==> config.mk <==
export PLATFORM = asap7
export DESIGN_NAME = imem_port_arbiter
export DESIGN_NICKNAME = d
export VERILOG_FILES = /design/src/rtl/imem_port_arbiter.sv
export SDC_FILE = /design/constraint.sdc
export NUM_CORES = 1
export LEC_CHECK = 0
export BUFFER_PORTS_ARGS = -buffer_cell BUFx2_ASAP7_75t_R
export CAP_MARGIN = 30
export CELL_PAD_IN_SITES_DETAIL_PLACEMENT = 1
export CELL_PAD_IN_SITES_GLOBAL_PLACEMENT = 2
export CORE_MARGIN = 1.5
export CORE_UTILIZATION = 25
export CORNER = TC
export CTS_BUF_LIST = BUFx16f_ASAP7_75t_R
export DETAILED_ROUTE_END_ITERATION = 7
export GPL_ROUTABILITY_DRIVEN = 0
export HOLD_SLACK_MARGIN = 2.0
export PLACE_DENSITY_LB_ADDON = 0.1
export SYNTH_ARGS = -nofsm -noshare
export SYNTH_HDL_FRONTEND = slang
export SYNTH_SLANG_ARGS = --single-unit
==> constraint.sdc <==
# times in ps, capacitances in fF
create_clock -name clk -period 575 [get_ports clk]
set_input_delay 143.75 -clock clk [delete_from_list [all_inputs] [get_ports clk]]
set_output_delay 143.75 -clock clk [all_outputs]
set_load 3 [all_outputs]
==> src/rtl/imem_port_arbiter.sv <==
// Shares the single-port instruction memory between the fetch stage (reads) and the
// program loader (writes). Fetch has priority in RUN; the loader owns the port in LOAD.
module imem_port_arbiter #(
    parameter int unsigned ADDR_WIDTH = 16,
    parameter int unsigned DATA_WIDTH = 16,
    parameter int unsigned MAX_WAIT   = 8,
    parameter int unsigned CNT_WIDTH  = 16
) (
    input  logic                  clk,
    input  logic                  rst,
    input  logic                  fetch_req,
    input  logic [ADDR_WIDTH-1:0] fetch_addr,
    output logic                  fetch_gnt,
    output logic                  fetch_valid,
    output logic [DATA_WIDTH-1:0] fetch_data,
    input  logic                  ld_req,
    input  logic [ADDR_WIDTH-1:0] ld_addr,
    input  logic [DATA_WIDTH-1:0] ld_wdata,
    output logic                  ld_gnt,
    input  logic                  load_mode,
    output logic                  busy_load,
    output logic [CNT_WIDTH-1:0]  ld_count,
    output logic                  mem_en,
    output logic                  mem_we,
    output logic [ADDR_WIDTH-1:0] mem_addr,
    output logic [DATA_WIDTH-1:0] mem_wdata,
    input  logic [DATA_WIDTH-1:0] mem_rdata
);

    localparam int unsigned WAIT_W = $clog2(MAX_WAIT + 1);

    typedef enum logic [1:0] {
        ST_RUN,
        ST_LOAD,
        ST_FLUSH
    } state_t;

    state_t              state;
    state_t              next_state;
    logic [WAIT_W-1:0]   wait_cnt;
    logic                forced;

    // Byte addresses are halved to word addresses, so bit 0 never reaches the macro.
    logic unused_addr_lsb;
    assign unused_addr_lsb = fetch_addr[0] ^ ld_addr[0];

    assign forced     = (wait_cnt == WAIT_W'(MAX_WAIT));
    assign fetch_data = mem_rdata;

    // Grant arbitration: nothing is granted during reset or FLUSH.
    always_comb begin
        fetch_gnt = 1'b0;
        ld_gnt    = 1'b0;
        if (!rst) begin
            case (state)
                ST_RUN: begin
                    if (forced && ld_req) begin
                        ld_gnt = 1'b1;
                    end else if (fetch_req) begin
                        fetch_gnt = 1'b1;
                    end else begin
                        ld_gnt = ld_req;
                    end
                end
                ST_LOAD: ld_gnt = ld_req;
                default: ;
            endcase
        end
    end

    // Memory port mux driven by whichever requester holds the grant.
    always_comb begin
        mem_en    = fetch_gnt | ld_gnt;
        mem_we    = ld_gnt;
        mem_addr  = '0;
        mem_wdata = '0;
        if (ld_gnt) begin
            mem_addr  = {1'b0, ld_addr[ADDR_WIDTH-1:1]};
            mem_wdata = ld_wdata;
        end else if (fetch_gnt) begin
            mem_addr  = {1'b0, fetch_addr[ADDR_WIDTH-1:1]};
        end
    end

    always_comb begin
        next_state = state;
        case (state)
            ST_RUN:   if (load_mode) next_state = ST_LOAD;
            ST_LOAD:  if (!load_mode) next_state = ST_FLUSH;
            ST_FLUSH: next_state = load_mode ? ST_LOAD : ST_RUN;
            default:  next_state = ST_RUN;
        endcase
    end

    always_ff @(posedge clk) begin
        if (rst) begin
            state       <= ST_RUN;
            wait_cnt    <= '0;
            fetch_valid <= 1'b0;
            ld_count    <= '0;
            busy_load   <= 1'b0;
        end else begin
            state       <= next_state;
            fetch_valid <= fetch_gnt;
            busy_load   <= (next_state != ST_RUN);

            // Starvation counter only runs while staying in RUN; it saturates via the forced grant.
            if (state == ST_RUN && next_state == ST_RUN) begin
                if (ld_gnt || !ld_req) begin
                    wait_cnt <= '0;
                end else if (!forced) begin
                    wait_cnt <= wait_cnt + WAIT_W'(1);
                end
            end else begin
                wait_cnt <= '0;
            end

            if (next_state == ST_LOAD && state != ST_LOAD) begin
                ld_count <= '0;
            end else if (state == ST_LOAD && ld_gnt) begin
                ld_count <= ld_count + CNT_WIDTH'(1);
            end
        end
    end

endmodule

==> reports/metrics.yaml, run 1 <==
status:
  outcome: "finished clean"
floorplan:
  design.core.area_um2: 91.9
  fp.dieW_um: 12.8
  floorplan.initialDensity_pct: 26.1
  floorplan.rows: 35
  fp.dieArea_um2: 163
  floorplan.io_pins: 139
  die-height_um: 12.8
pwr:
  report.power.total_uw: 128
  switching_power_uw: 29.4
  max-vdd-ir-drop_uv: 1380
  leakage_power_uw: 0.0297
  share_seq_of_total_power_pct: 40.2
  internal_power_uw: 98.0
  powerDensity_nw_per_um2: 3960
  pwr-share-comb_pct: 17.2
  netSwitchingFraction_pct: 23.1
  pwr-share-clk_pct: 42.5
setup_path:
  crit-reg2reg-capture: "ld_count[13]"
  critical_path_cell_count: 6
  ff2ff_path_depth: 4
  worstPathBufferInverterCount: 3
  critical_path_arrival_ps: 360
  path_delay_family: "compound AO/OA/AOI/OAI gates"
  timing.reg2reg.setup_slack_ps: 274
  worstPathMaxFanout: 33
  crit_path_max_incr_delay_ps: 59
  critPathLaunchType: "input port"
  critical_path.reg2reg.startpoint: "state[0]"
  crit_type: "in -> out"
  cp-end-kind: "output port"
  crit_path_frequent_cell: "BUFx2_ASAP7_75t_R"
  required_ps: 431
  timing.critical_path.slowest_stage_cell: "OA21x2_ASAP7_75t_R"
  crit_chain: "BUFx2 > INVx1 > AND3x1 > OA21x2 > AO22x1 > BUFx2"
routing:
  vias: 2169
  m4_wirelength_um: 69
  uppermost_layer_routed: "M6"
  detail_route.iter0.violations: 41
  routed-wl-m3_um: 317
  postRouteAntennaNets: 0
  drt_wl_total_um: 721
  detail_route.first_pass.iterations: 2
  avg_wl_per_cell_um: 2.06
  route.detailed.drc: 0
  route.detailed.vias_per_inst: 6.20
  wl_m2_um: 272
synthesis:
  synth_cell_types: 27
  syn_area_per_cell_um2: 0.119
  postSynthRegisterBits: 24
  syn-instance-count: 202
  ys_seq_area_share_pct: 29.2
  yosys_warnings: 1
  synth.net_count: 271
  synth.cell_area_um2: 23.9
placement:
  port-buffer-count: 103
  placedCellCount: 347
  dp_slack_ps: 70.7
  detailed_placement_hpwl_um: 588
clocking:
  post_cts_resized: 0
  cts_tree: "done"
  cts_root_buffer: "BUFx16f_ASAP7_75t_R"
  clock_sinks: 24
  postCtsHoldBufs: 0
  cts_htree_levels: 1
  worstSkewPairLatency_ps: 37
  number_of_buffers_inserted_during_clock_tree_synthesis: 3
  postCtsSetupRepairBufs: 0
  cts.reportedPaths.clkPinSlew_ps: 12
  clock_tree_buf_depth: 2
final_layout:
  layout.cells.most_common_list: "103 x BUFx2_ASAP7_75t_R, 28 x INVx1_ASAP7_75t_R, 25 x AND2x2_ASAP7_75t_R, 24 x DFFHQNx1_ASAP7_75t_R, 15 x AO22x1_ASAP7_75t_R"
  post_layout_nonfiller_instances: 350
  num_antenna_cells: 0
  area_delta_synth_final_pct: 34.5
  final.fill_count: 569
  layout_commonest_cell: "BUFx2_ASAP7_75t_R"
  nets: 351
  ratio_of_cells_with_drive_above_1_in_the_final_layout_pct: 55.4
  finish.utilization_pct: 35.0
timing:
  setup_total_negative_slack_ps: 0
  max_slew_margin_pct: 63.7
  final.period_utilization_pct: 87.6
  worstMarginPinSlew_ps: 116
  fin_skew_ps: 2.05
  min_period_ps: 504
  timing.final.max_slew_violations: 0
  finalHoldViolations: 0
  final_setup_violation_count: 0
  rsz0062_at_grt: "no"
  fmax_ghz: 1.99
  postLayoutSetupSlackWorst_ps: 71.4
grt:
  globalRoute.totalOverflow: 0
  grt_start_max_net_pins: 34
  groute.usage.overall_pct: 5.04
  wire_length_of_the_first_global_routing_pass_um: 1070
  grt_pass1_vias: 2016
worst_hold_path:
  min_from: "ld_count[2]"
  min-delay-path-class: "reg -> reg"
  timing.hold.worst_path_depth: 2
  timing.hold.worst_endpoint: "ld_count[2]"
run:
  max_cap_viol_count: 0
==> routing by layer <==
layer | track usage (%) | vias up
M1 | - | 846
M2 | 10.6 | 1085
M3 | 9.49 | 145
M4 | 2.22 | 83
M5 | 2.24 | 10
M6 | 0.304 | 0
M7 | 0 | -
==> power by group through the flow <==
stage                     Combinational (uW)  Sequential (uW)  Clock, uW
after floorplan                         15.6             52.2          0
after global placement                  22.4             52.5          0
after detailed placement                22.4             52.5          0
after CTS                               22.4             51.3       55.0
after global routing                    23.3             51.3       56.4
final                                   22.0             51.3       54.2
==> per-stage QoR <==
stage               hold slack, ps  cell area (um2)
finish                        74.9             32.2
global route                  77.3             32.2
global placement              74.9             31.2
floorplan                     70.8             23.9
CTS                           75.4             32.2
detailed placement            75.0             31.2
==> kinds of logic after synthesis <==
logic type                after synthesis  share of synthesized area [%]
DFF                                    24                           29.2
and+or+nand+nor                        75                           29.8
buffers and inverters                  56                           14.6
AOI/OAI and AO/OA                      42                           23.6
other                                   1                          0.183
xor gates and xnor gates                4                           2.68
==> Yosys cell counts (all sizes together) <==
library cell	count	area share, %
BUF	28	9.4
INV	28	5.1
AND2	25	9.1
DFFHQN	24	29
AO22	15	8.2
AND3	11	4.1
OA21	11	4.7
OR4	9	3.8
NOR2	7	2.6
OR3	6	2.2
AND5	5	2.4
AO21	5	1.8
OR5	5	2.4
AND4	4	1.7
AO31	4	3.9
OA31	3	2.7
XNOR2	3	2.0
NAND2	2	0.73
AO32	1	0.49
AOI211	1	0.73
NOR3	1	0.67
OA211	1	0.49
OAI21	1	0.49
TIELO	1	0.18
XOR2	1	0.67
==> registers in the layout, summed over array words and instances (netlist names) <==
name and count:
busy_load 1, fetch_valid 1, ld_count 16, state 2
wait_cnt 4
==> tightest hold or removal path, cell delays in order (launching register included) <==
cell and delay (ps):
DFFHQNx1_ASAP7_75t_R 59, OAI21x1_ASAP7_75t_R 11, AND3x1_ASAP7_75t_R 17
==> worst max path at each step <==
stage / startpoint / endpoint / slack [ps]
2_1_floorplan: rst / mem_addr[10] / 140
3_3_place_gp: rst / mem_addr[9] / 69
3_5_place_dp: rst / mem_addr[8] / 71
4_1_cts: rst / mem_addr[5] / 70
5_1_grt: rst / mem_addr[8] / 57
6_report: rst / mem_addr[8] / 71
==> final cells by class <==
| cell class | count | area, um2 | share of cell area, % |
|---|---|---|---|
| multi-input combinational | 121 | 13.4 | 41.7 |
| timing repair buffer | 103 | 7.51 | 23.3 |
| sequential | 24 | 7.00 | 21.7 |
| tap | 70 | 2.04 | 6.34 |
| inverter | 28 | 1.22 | 3.80 |
| clock buffer | 3 | 0.962 | 2.99 |
| tie | 1 | 0.0437 | 0.136 |
Power figures use the tool's default switching activity.
==> run 2: changes to the inputs <==
--- a/config.mk
+++ b/config.mk
@@ -6,5 +6,5 @@
 export NUM_CORES = 1
 export LEC_CHECK = 0
-export BUFFER_PORTS_ARGS = -buffer_cell BUFx2_ASAP7_75t_R
+export BUFFER_PORTS_ARGS = -buffer_cell BUFx3_ASAP7_75t_R
 export CAP_MARGIN = 30
 export CELL_PAD_IN_SITES_DETAIL_PLACEMENT = 1
@@ -14,4 +14,5 @@
 export CORNER = TC
 export CTS_BUF_LIST = BUFx16f_ASAP7_75t_R
+export CTS_CLUSTER_SIZE = 20
 export DETAILED_ROUTE_END_ITERATION = 7
 export GPL_ROUTABILITY_DRIVEN = 0
==> constraint.sdc (replaced) <==
# times in ps, capacitances in fF
create_clock -name clk -period 575 [get_ports clk]
set_input_delay 143.75 -clock clk [delete_from_list [all_inputs] [get_ports clk]]
set_output_delay 143.75 -clock clk [all_outputs]
set_load 10 [all_outputs]
==> run 2 against run 1 <==
Against the previous run:
- critical path depth did not move
- hold slack got worse by 0.30 ps
- clock skew decreased by 0.57 ps
- flip-flop and latch count stayed put
- largest power group unchanged
==> reports/metrics.yaml, run 2 (synthesis gave the netlist of run 1 again) <==
placement:
  placement.cell_area_um2: 32.7  # +4.8%
  placedCellCount: 347  # unchanged
  port-buffer-count: 103  # unchanged
  detailed_placement_hpwl_um: 596  # +1.5%
clocking:
  post_cts_resized: 0  # unchanged
  cts_htree_levels: 1  # unchanged
  postCtsSetupRepairBufs: 0  # unchanged
  cts.reportedPaths.clkPinSlew_ps: 11  # about the same
  cts_root_buffer: "BUFx16f_ASAP7_75t_R"
  postCtsHoldBufs: 0  # unchanged
  worstSkewPairLatency_ps: 37  # about the same
  cts_tree: "done"
  clock_tree_buf_depth: 2  # unchanged
  number_of_buffers_inserted_during_clock_tree_synthesis: 3  # unchanged
  clock_sinks: 24  # unchanged
routing:
  wl_m2_um: 266  # -2.2%
  detail_route.first_pass.iterations: 2  # unchanged
  route.detailed.drc: 0  # unchanged
  drt_wl_total_um: 737  # +2.2%
  postRouteAntennaNets: 0  # unchanged
  route.detailed.vias_per_inst: 6.11  # -1.4%
  detail_route.iter0.violations: 44  # +7.3%
  avg_wl_per_cell_um: 2.10  # +1.9%
  routed-wl-m3_um: 325  # +2.5%
  vias: 2144  # -1.2%
  m4_wirelength_um: 75  # +8.7%
pwr:
  pwr-share-clk_pct: 38.6  # -3.9 points
  pwr-share-comb_pct: 25.6  # +8.4 points
  netSwitchingFraction_pct: 28.9  # +5.8 points
  max-vdd-ir-drop_uv: 1710  # +24%
  report.power.total_uw: 144  # +13%
  switching_power_uw: 41.5  # +41%
  share_seq_of_total_power_pct: 35.7  # -4.5 points
  powerDensity_nw_per_um2: 4260  # +7.4%
  leakage_power_uw: 0.0344  # +16%
  internal_power_uw: 102  # +4.2%
grt:
  globalRoute.totalOverflow: 0  # unchanged
  groute.usage.overall_pct: 5.31  # +0.27 points
  wire_length_of_the_first_global_routing_pass_um: 1120  # +5.4%
  grt_pass1_vias: 2113  # +4.8%
  grt_start_max_net_pins: 34  # unchanged
timing:
  setup_total_negative_slack_ps: 0  # unchanged
  rsz0062_at_grt: "no"
  timing.final.max_slew_violations: 0  # unchanged
  final_setup_violation_count: 0  # unchanged
  fin_skew_ps: 1.48  # -0.570 ps
  finalHoldViolations: 0  # unchanged
  min_period_ps: 507  # +3.34 ps
  max_slew_margin_pct: 63.2  # -0.51 points
  holdWs_ps: 74.6  # -0.303 ps
  fmax_ghz: 1.97  # -0.66%
  final.period_utilization_pct: 88.2  # +0.58 points
  worstMarginPinSlew_ps: 118  # +1.62 ps
final_layout:
  largest_register_ffs: 16  # unchanged
  post-route-cell-area_um2: 33.8  # +4.8%
  layout.cells.most_common_list: "103 x BUFx3_ASAP7_75t_R, 28 x INVx1_ASAP7_75t_R, 25 x AND2x2_ASAP7_75t_R, 24 x DFFHQNx1_ASAP7_75t_R, 15 x AO22x1_ASAP7_75t_R"
  largest_register: "ld_count"
  area_delta_synth_final_pct: 41.0
  num_antenna_cells: 0  # unchanged
  nets: 351  # unchanged
  post_layout_nonfiller_instances: 351  # +0.29%
  ratio_of_cells_with_drive_above_1_in_the_final_layout_pct: 55.5  # +0.16 points
  reg.largest.list: "ld_count (16), wait_cnt (4), state (2)"
  layout_commonest_cell: "BUFx3_ASAP7_75t_R"
floorplan:
  floorplan.initialDensity_pct: 26.1  # unchanged
  design.core.area_um2: 91.9  # unchanged
  fp.dieArea_um2: 163  # unchanged
  fp.dieW_um: 12.8  # unchanged
  floorplan.io_pins: 139  # unchanged
  die-height_um: 12.8  # unchanged
  floorplan.rows: 35  # unchanged
worst_hold_path:
  timing.hold.worst_path_depth: 2  # unchanged
  min-delay-path-class: "reg -> reg"
setup_path:
  ff2ff_path_depth: 4  # unchanged
  crit_chain: "BUFx3 > INVx1 > AND3x1 > OA21x2 > AO22x1 > BUFx3"
  crit_path_frequent_cell: "BUFx3_ASAP7_75t_R"
  crit_type: "in -> out"
  critical_path_arrival_ps: 363  # +3 ps
  critical_path.reg2reg.startpoint: "state[0]"
  critPathLaunchType: "input port"
  timing.reg2reg.setup_slack_ps: 275  # +2 ps
  setup.worst_path.end: "mem_addr[12]"
  cp-end-kind: "output port"
  worstPathMaxFanout: 33  # unchanged
  setup.worst_path.start: "rst"
  required_ps: 431  # about the same
  crit_path_max_incr_delay_ps: 59  # about the same
  crit-reg2reg-capture: "ld_count[13]"
  timing.critical_path.slowest_stage_cell: "OA21x2_ASAP7_75t_R"
run:
  max_cap_viol_count: 0  # unchanged
status:
  outcome: "finished clean"
==> run 2: cell count changes in the layout (fill, tap and decap cells not counted) <==
cell               previous run  this run
BUFx2_ASAP7_75t_R           103         0
BUFx3_ASAP7_75t_R             0       103
INVx2_ASAP7_75t_R             0         1
==> run 2: final cells by class <==
cell class | count | area, um2
sequential | 24 | 7.00
clock inverter | 1 | 0.0583
timing repair buffer | 103 | 9.01
inverter | 28 | 1.22
fill | 567 | 58.1
tap | 70 | 2.04
clock buffer | 3 | 0.962
tie | 1 | 0.0437
multi-input combinational | 121 | 13.4
==> run 2: how the worst min path moves through the flow <==
stage	from	end	slack (ps)
5_1_grt	ld_count[2]	ld_count[2]	79
6_report	ld_count[2]	ld_count[2]	75
4_1_cts	ld_count[2]	ld_count[2]	76
3_3_place_gp	ld_count[2]	ld_count[2]	75
3_5_place_dp	ld_count[2]	ld_count[2]	75
2_1_floorplan	wait_cnt[0]	wait_cnt[0]	71
==> run 2: worst max-delay path, delay by kind of cell <==
| kind | cells | cell delay (ps) |
|---|---|---|
| AND/OR/NAND/NOR | 1 | 33 |
| AO/OA/AOI/OAI | 2 | 101 |
| buffers and inverters | 3 | 74 |
==> run 2: through the flow <==
| step | worst slack, ps | util [%] |
|---|---|---|
| floorplan | 92.8 | - |
| global placement | 68.1 | 35.6 |
| detailed placement | 70.0 | 35.6 |
| CTS | 70.0 | 36.7 |
| global route | 56.4 | 36.7 |
| finish | 68.1 | 36.7 |
==> run 2: metal layers <==
layer / vias up / part of all wire, % / track usage, %
M2: 1059 / 36 / 10.7
M5: 10 / 8.8 / 2.31
M7: - / 0 / 0
M4: 83 / 10 / 2.42
M3: 145 / 44 / 10.4
M1: 847 / - / -
M6: 0 / 0.54 / 0.304
==> run 2: power groups by stage <==
| stage | registers (uW) | logic [uW] | clock network, uW |
|---|---|---|---|
| 3_3_place_gp | 52.5 | 37.2 | 0 |
| 4_1_cts | 51.3 | 37.2 | 56.2 |
| 2_1_floorplan | 52.2 | 31.5 | 0 |
| 3_5_place_dp | 52.5 | 37.2 | 0 |
| 6_report | 51.3 | 36.8 | 55.5 |
| 5_1_grt | 51.2 | 38.1 | 57.7 |
==> run 3: changes to the inputs <==
clock period = 600 ps   (was 575 ps; I/O delays follow)
==> run 3 against run 2 <==
Against the previous run:
- clock power down 5.9%
- largest cell class unchanged
- flip-flop and latch count did not move
- sequential share of layout area about the same
- clock-buffer cell count unchanged
- sequential power down 4.3%
- highest routed layer unchanged
- critical endpoint is now mem_addr[14]
==> reports/metrics.yaml, run 3 (synthesis gave the netlist of run 1 again) <==
final_layout:
  layout.cells.most_common_list: "103 x BUFx3_ASAP7_75t_R, 28 x INVx1_ASAP7_75t_R, 25 x AND2x2_ASAP7_75t_R, 24 x DFFHQNx1_ASAP7_75t_R, 15 x AO22x1_ASAP7_75t_R"
  post-route-cell-area_um2: 33.7  # -0.17%
  nets: 351  # unchanged
  post_layout_nonfiller_instances: 350  # -0.28%
  ratio_of_cells_with_drive_above_1_in_the_final_layout_pct: 55.4  # -0.16 points
  multiInputGateArea_um2: 13.4  # unchanged
  register_area_um2: 7.00  # unchanged
  layout_commonest_cell: "BUFx3_ASAP7_75t_R"
  largest_register: "ld_count"
  largest_register_ffs: 16  # unchanged
  area_delta_synth_final_pct: 40.7
  final.fill_count: 593  # +4.6%
  num_antenna_cells: 0  # unchanged
  reg.largest.list: "ld_count (16), wait_cnt (4), state (2)"
routing:
  route.detailed.vias_per_inst: 6.08  # -0.51%
  postRouteAntennaNets: 0  # unchanged
  routed-wl-m3_um: 319  # -1.8%
  drt_wl_total_um: 723  # -1.9%
  detail_route.iter0.violations: 40  # -9.1%
  wl_m2_um: 259  # -2.6%
  detail_route.first_pass.iterations: 2  # unchanged
  vias: 2127  # -0.79%
  avg_wl_per_cell_um: 2.07  # -1.6%
  route.detailed.drc: 0  # unchanged
  m4_wirelength_um: 76  # +1.3%
placement:
  placedCellCount: 347  # unchanged
  detailed_placement_hpwl_um: 591  # -0.94%
  port-buffer-count: 103  # unchanged
  placement.cell_area_um2: 32.7  # unchanged
clocking:
  postCtsSetupRepairBufs: 0  # unchanged
  clock_sinks: 24  # unchanged
  post_cts_resized: 0  # unchanged
  cts.reportedPaths.clkPinSlew_ps: 12  # about the same
  cts_tree: "done"
  postCtsHoldBufs: 0  # unchanged
  cts_root_buffer: "BUFx16f_ASAP7_75t_R"
  cts_htree_levels: 1  # unchanged
  clock_tree_buf_depth: 2  # unchanged
  worstSkewPairLatency_ps: 38  # about the same
  number_of_buffers_inserted_during_clock_tree_synthesis: 3  # unchanged
setup_path:
  cp-end-kind: "output port"
  path_delay_family: "compound AO/OA/AOI/OAI gates"
  crit_chain: "BUFx3 > INVx1 > AND3x1 > OA21x2 > AO22x1 > BUFx3"
  worstPathMaxFanout: 33  # unchanged
  crit_path_max_incr_delay_ps: 59  # about the same
  ff2ff_path_depth: 4  # unchanged
  critical_path.reg2reg.startpoint: "state[0]"
  worstPathBufferInverterCount: 3  # unchanged
  critPathLaunchType: "input port"
  crit_path_frequent_cell: "BUFx3_ASAP7_75t_R"
  timing.critical_path.slowest_stage_cell: "OA21x2_ASAP7_75t_R"
  timing.reg2reg.setup_slack_ps: 301  # +26 ps
  required_ps: 450  # +19 ps
  crit_type: "in -> out"
  critical_path_arrival_ps: 369  # +6 ps
  crit-reg2reg-capture: "ld_count[6]"
pwr:
  pwr-share-comb_pct: 25.8  # +0.2 points
  netSwitchingFraction_pct: 28.6  # -0.26 points
  share_seq_of_total_power_pct: 36.0  # +0.3 points
  powerDensity_nw_per_um2: 4050  # -4.8%
  leakage_power_uw: 0.0344  # -0.15%
  report.power.total_uw: 137  # -5.0%
  max-vdd-ir-drop_uv: 1540  # -9.9%
  internal_power_uw: 97.4  # -4.6%
  pwr-share-clk_pct: 38.2  # -0.4 points
  switching_power_uw: 39.1  # -5.8%
timing:
  timing.final.max_slew_violations: 0  # unchanged
  worstMarginPinSlew_ps: 117  # -1.14 ps
  setup_total_negative_slack_ps: 0  # unchanged
  final_setup_violation_count: 0  # unchanged
  fmax_ghz: 1.93
  fin_skew_ps: 2.24  # +0.762 ps
  rsz0062_at_grt: "no"
  max_slew_margin_pct: 63.6  # +0.36 points
  min_period_ps: 519
  final.period_utilization_pct: 86.5
  finalHoldViolations: 0  # unchanged
floorplan:
  floorplan.io_pins: 139  # unchanged
  floorplan.initialDensity_pct: 26.1  # unchanged
  floorplan.rows: 35  # unchanged
  fp.dieArea_um2: 163  # unchanged
  design.core.area_um2: 91.9  # unchanged
  die-height_um: 12.8  # unchanged
  fp.dieW_um: 12.8  # unchanged
grt:
  grt_start_max_net_pins: 34  # unchanged
  globalRoute.totalOverflow: 0  # unchanged
  grt_pass1_vias: 2048  # -3.1%
  wire_length_of_the_first_global_routing_pass_um: 1090  # -2.5%
  groute.usage.overall_pct: 5.17  # -0.14 points
worst_hold_path:
  min-delay-path-class: "reg -> reg"
  timing.hold.worst_path_depth: 2  # unchanged
  timing.hold.worst_endpoint: "ld_count[2]"
  min_from: "ld_count[2]"
run:
  max_cap_viol_count: 0  # unchanged
status:
  outcome: "finished clean"
==> run 3: cell type report <==
cell class	count	share of cell area [%]
repair buffers	103	26.7
multi-input cells	121	39.8
well taps	70	6.06
flip-flops and latches	24	20.8
inverters	28	3.63
clock buffers	3	2.86
tie cells	1	0.130
==> run 3: power groups by stage <==
| stage | Clock, uW | Combinational [uW] | Sequential, uW |
|---|---|---|---|
| after CTS | 52.5 | 35.6 | 49.2 |
| after floorplan | 0 | 30.2 | 50.0 |
| after detailed placement | 0 | 35.6 | 50.3 |
| after global placement | 0 | 35.6 | 50.3 |
| final | 52.2 | 35.2 | 49.1 |
| after global routing | 54.2 | 36.4 | 49.1 |
==> run 3: per-stage QoR <==
| stage | hold slack (ps) | setup WS, ps | utilization, % |
|---|---|---|---|
| after detailed placement | 75.0 | 82.6 | 35.6 |
| final | 74.2 | 80.9 | 36.7 |
| after global placement | 75.0 | 80.0 | 35.6 |
| after floorplan | 70.8 | 105 | - |
| after CTS | 75.3 | 82.1 | 36.7 |
| after global routing | 78.2 | 70.0 | 36.7 |
==> run 3: worst max-delay path by stage <==
stage | end | slack [ps] | depth (start not counted) | startpoint
2_1_floorplan | mem_addr[10] | 105 | 5 | rst
3_3_place_gp | mem_addr[8] | 80 | 6 | rst
3_5_place_dp | mem_addr[9] | 83 | 6 | rst
4_1_cts | mem_addr[9] | 82 | 6 | rst
5_1_grt | mem_addr[10] | 70 | 6 | rst
6_report | mem_addr[14] | 81 | 6 | rst
==> run 3: worst min-delay path: cells and delay by family, from the launching register on <==
| kind | cells | cell delay (ps) |
|---|---|---|
| compound gates | 1 | 11 |
| flops | 1 | 59 |
| simple gates | 1 | 17 |
==> run 3: metal layers <==
metal | GRT usage (%) | up-vias | part of all wire [%]
M3 | 10.2 | 138 | 44
M4 | 2.56 | 82 | 11
M1 | - | 846 | -
M5 | 2.26 | 10 | 8.6
M6 | 0.304 | 0 | 0.55
M2 | 10.1 | 1051 | 36
M7 | 0 | - | 0
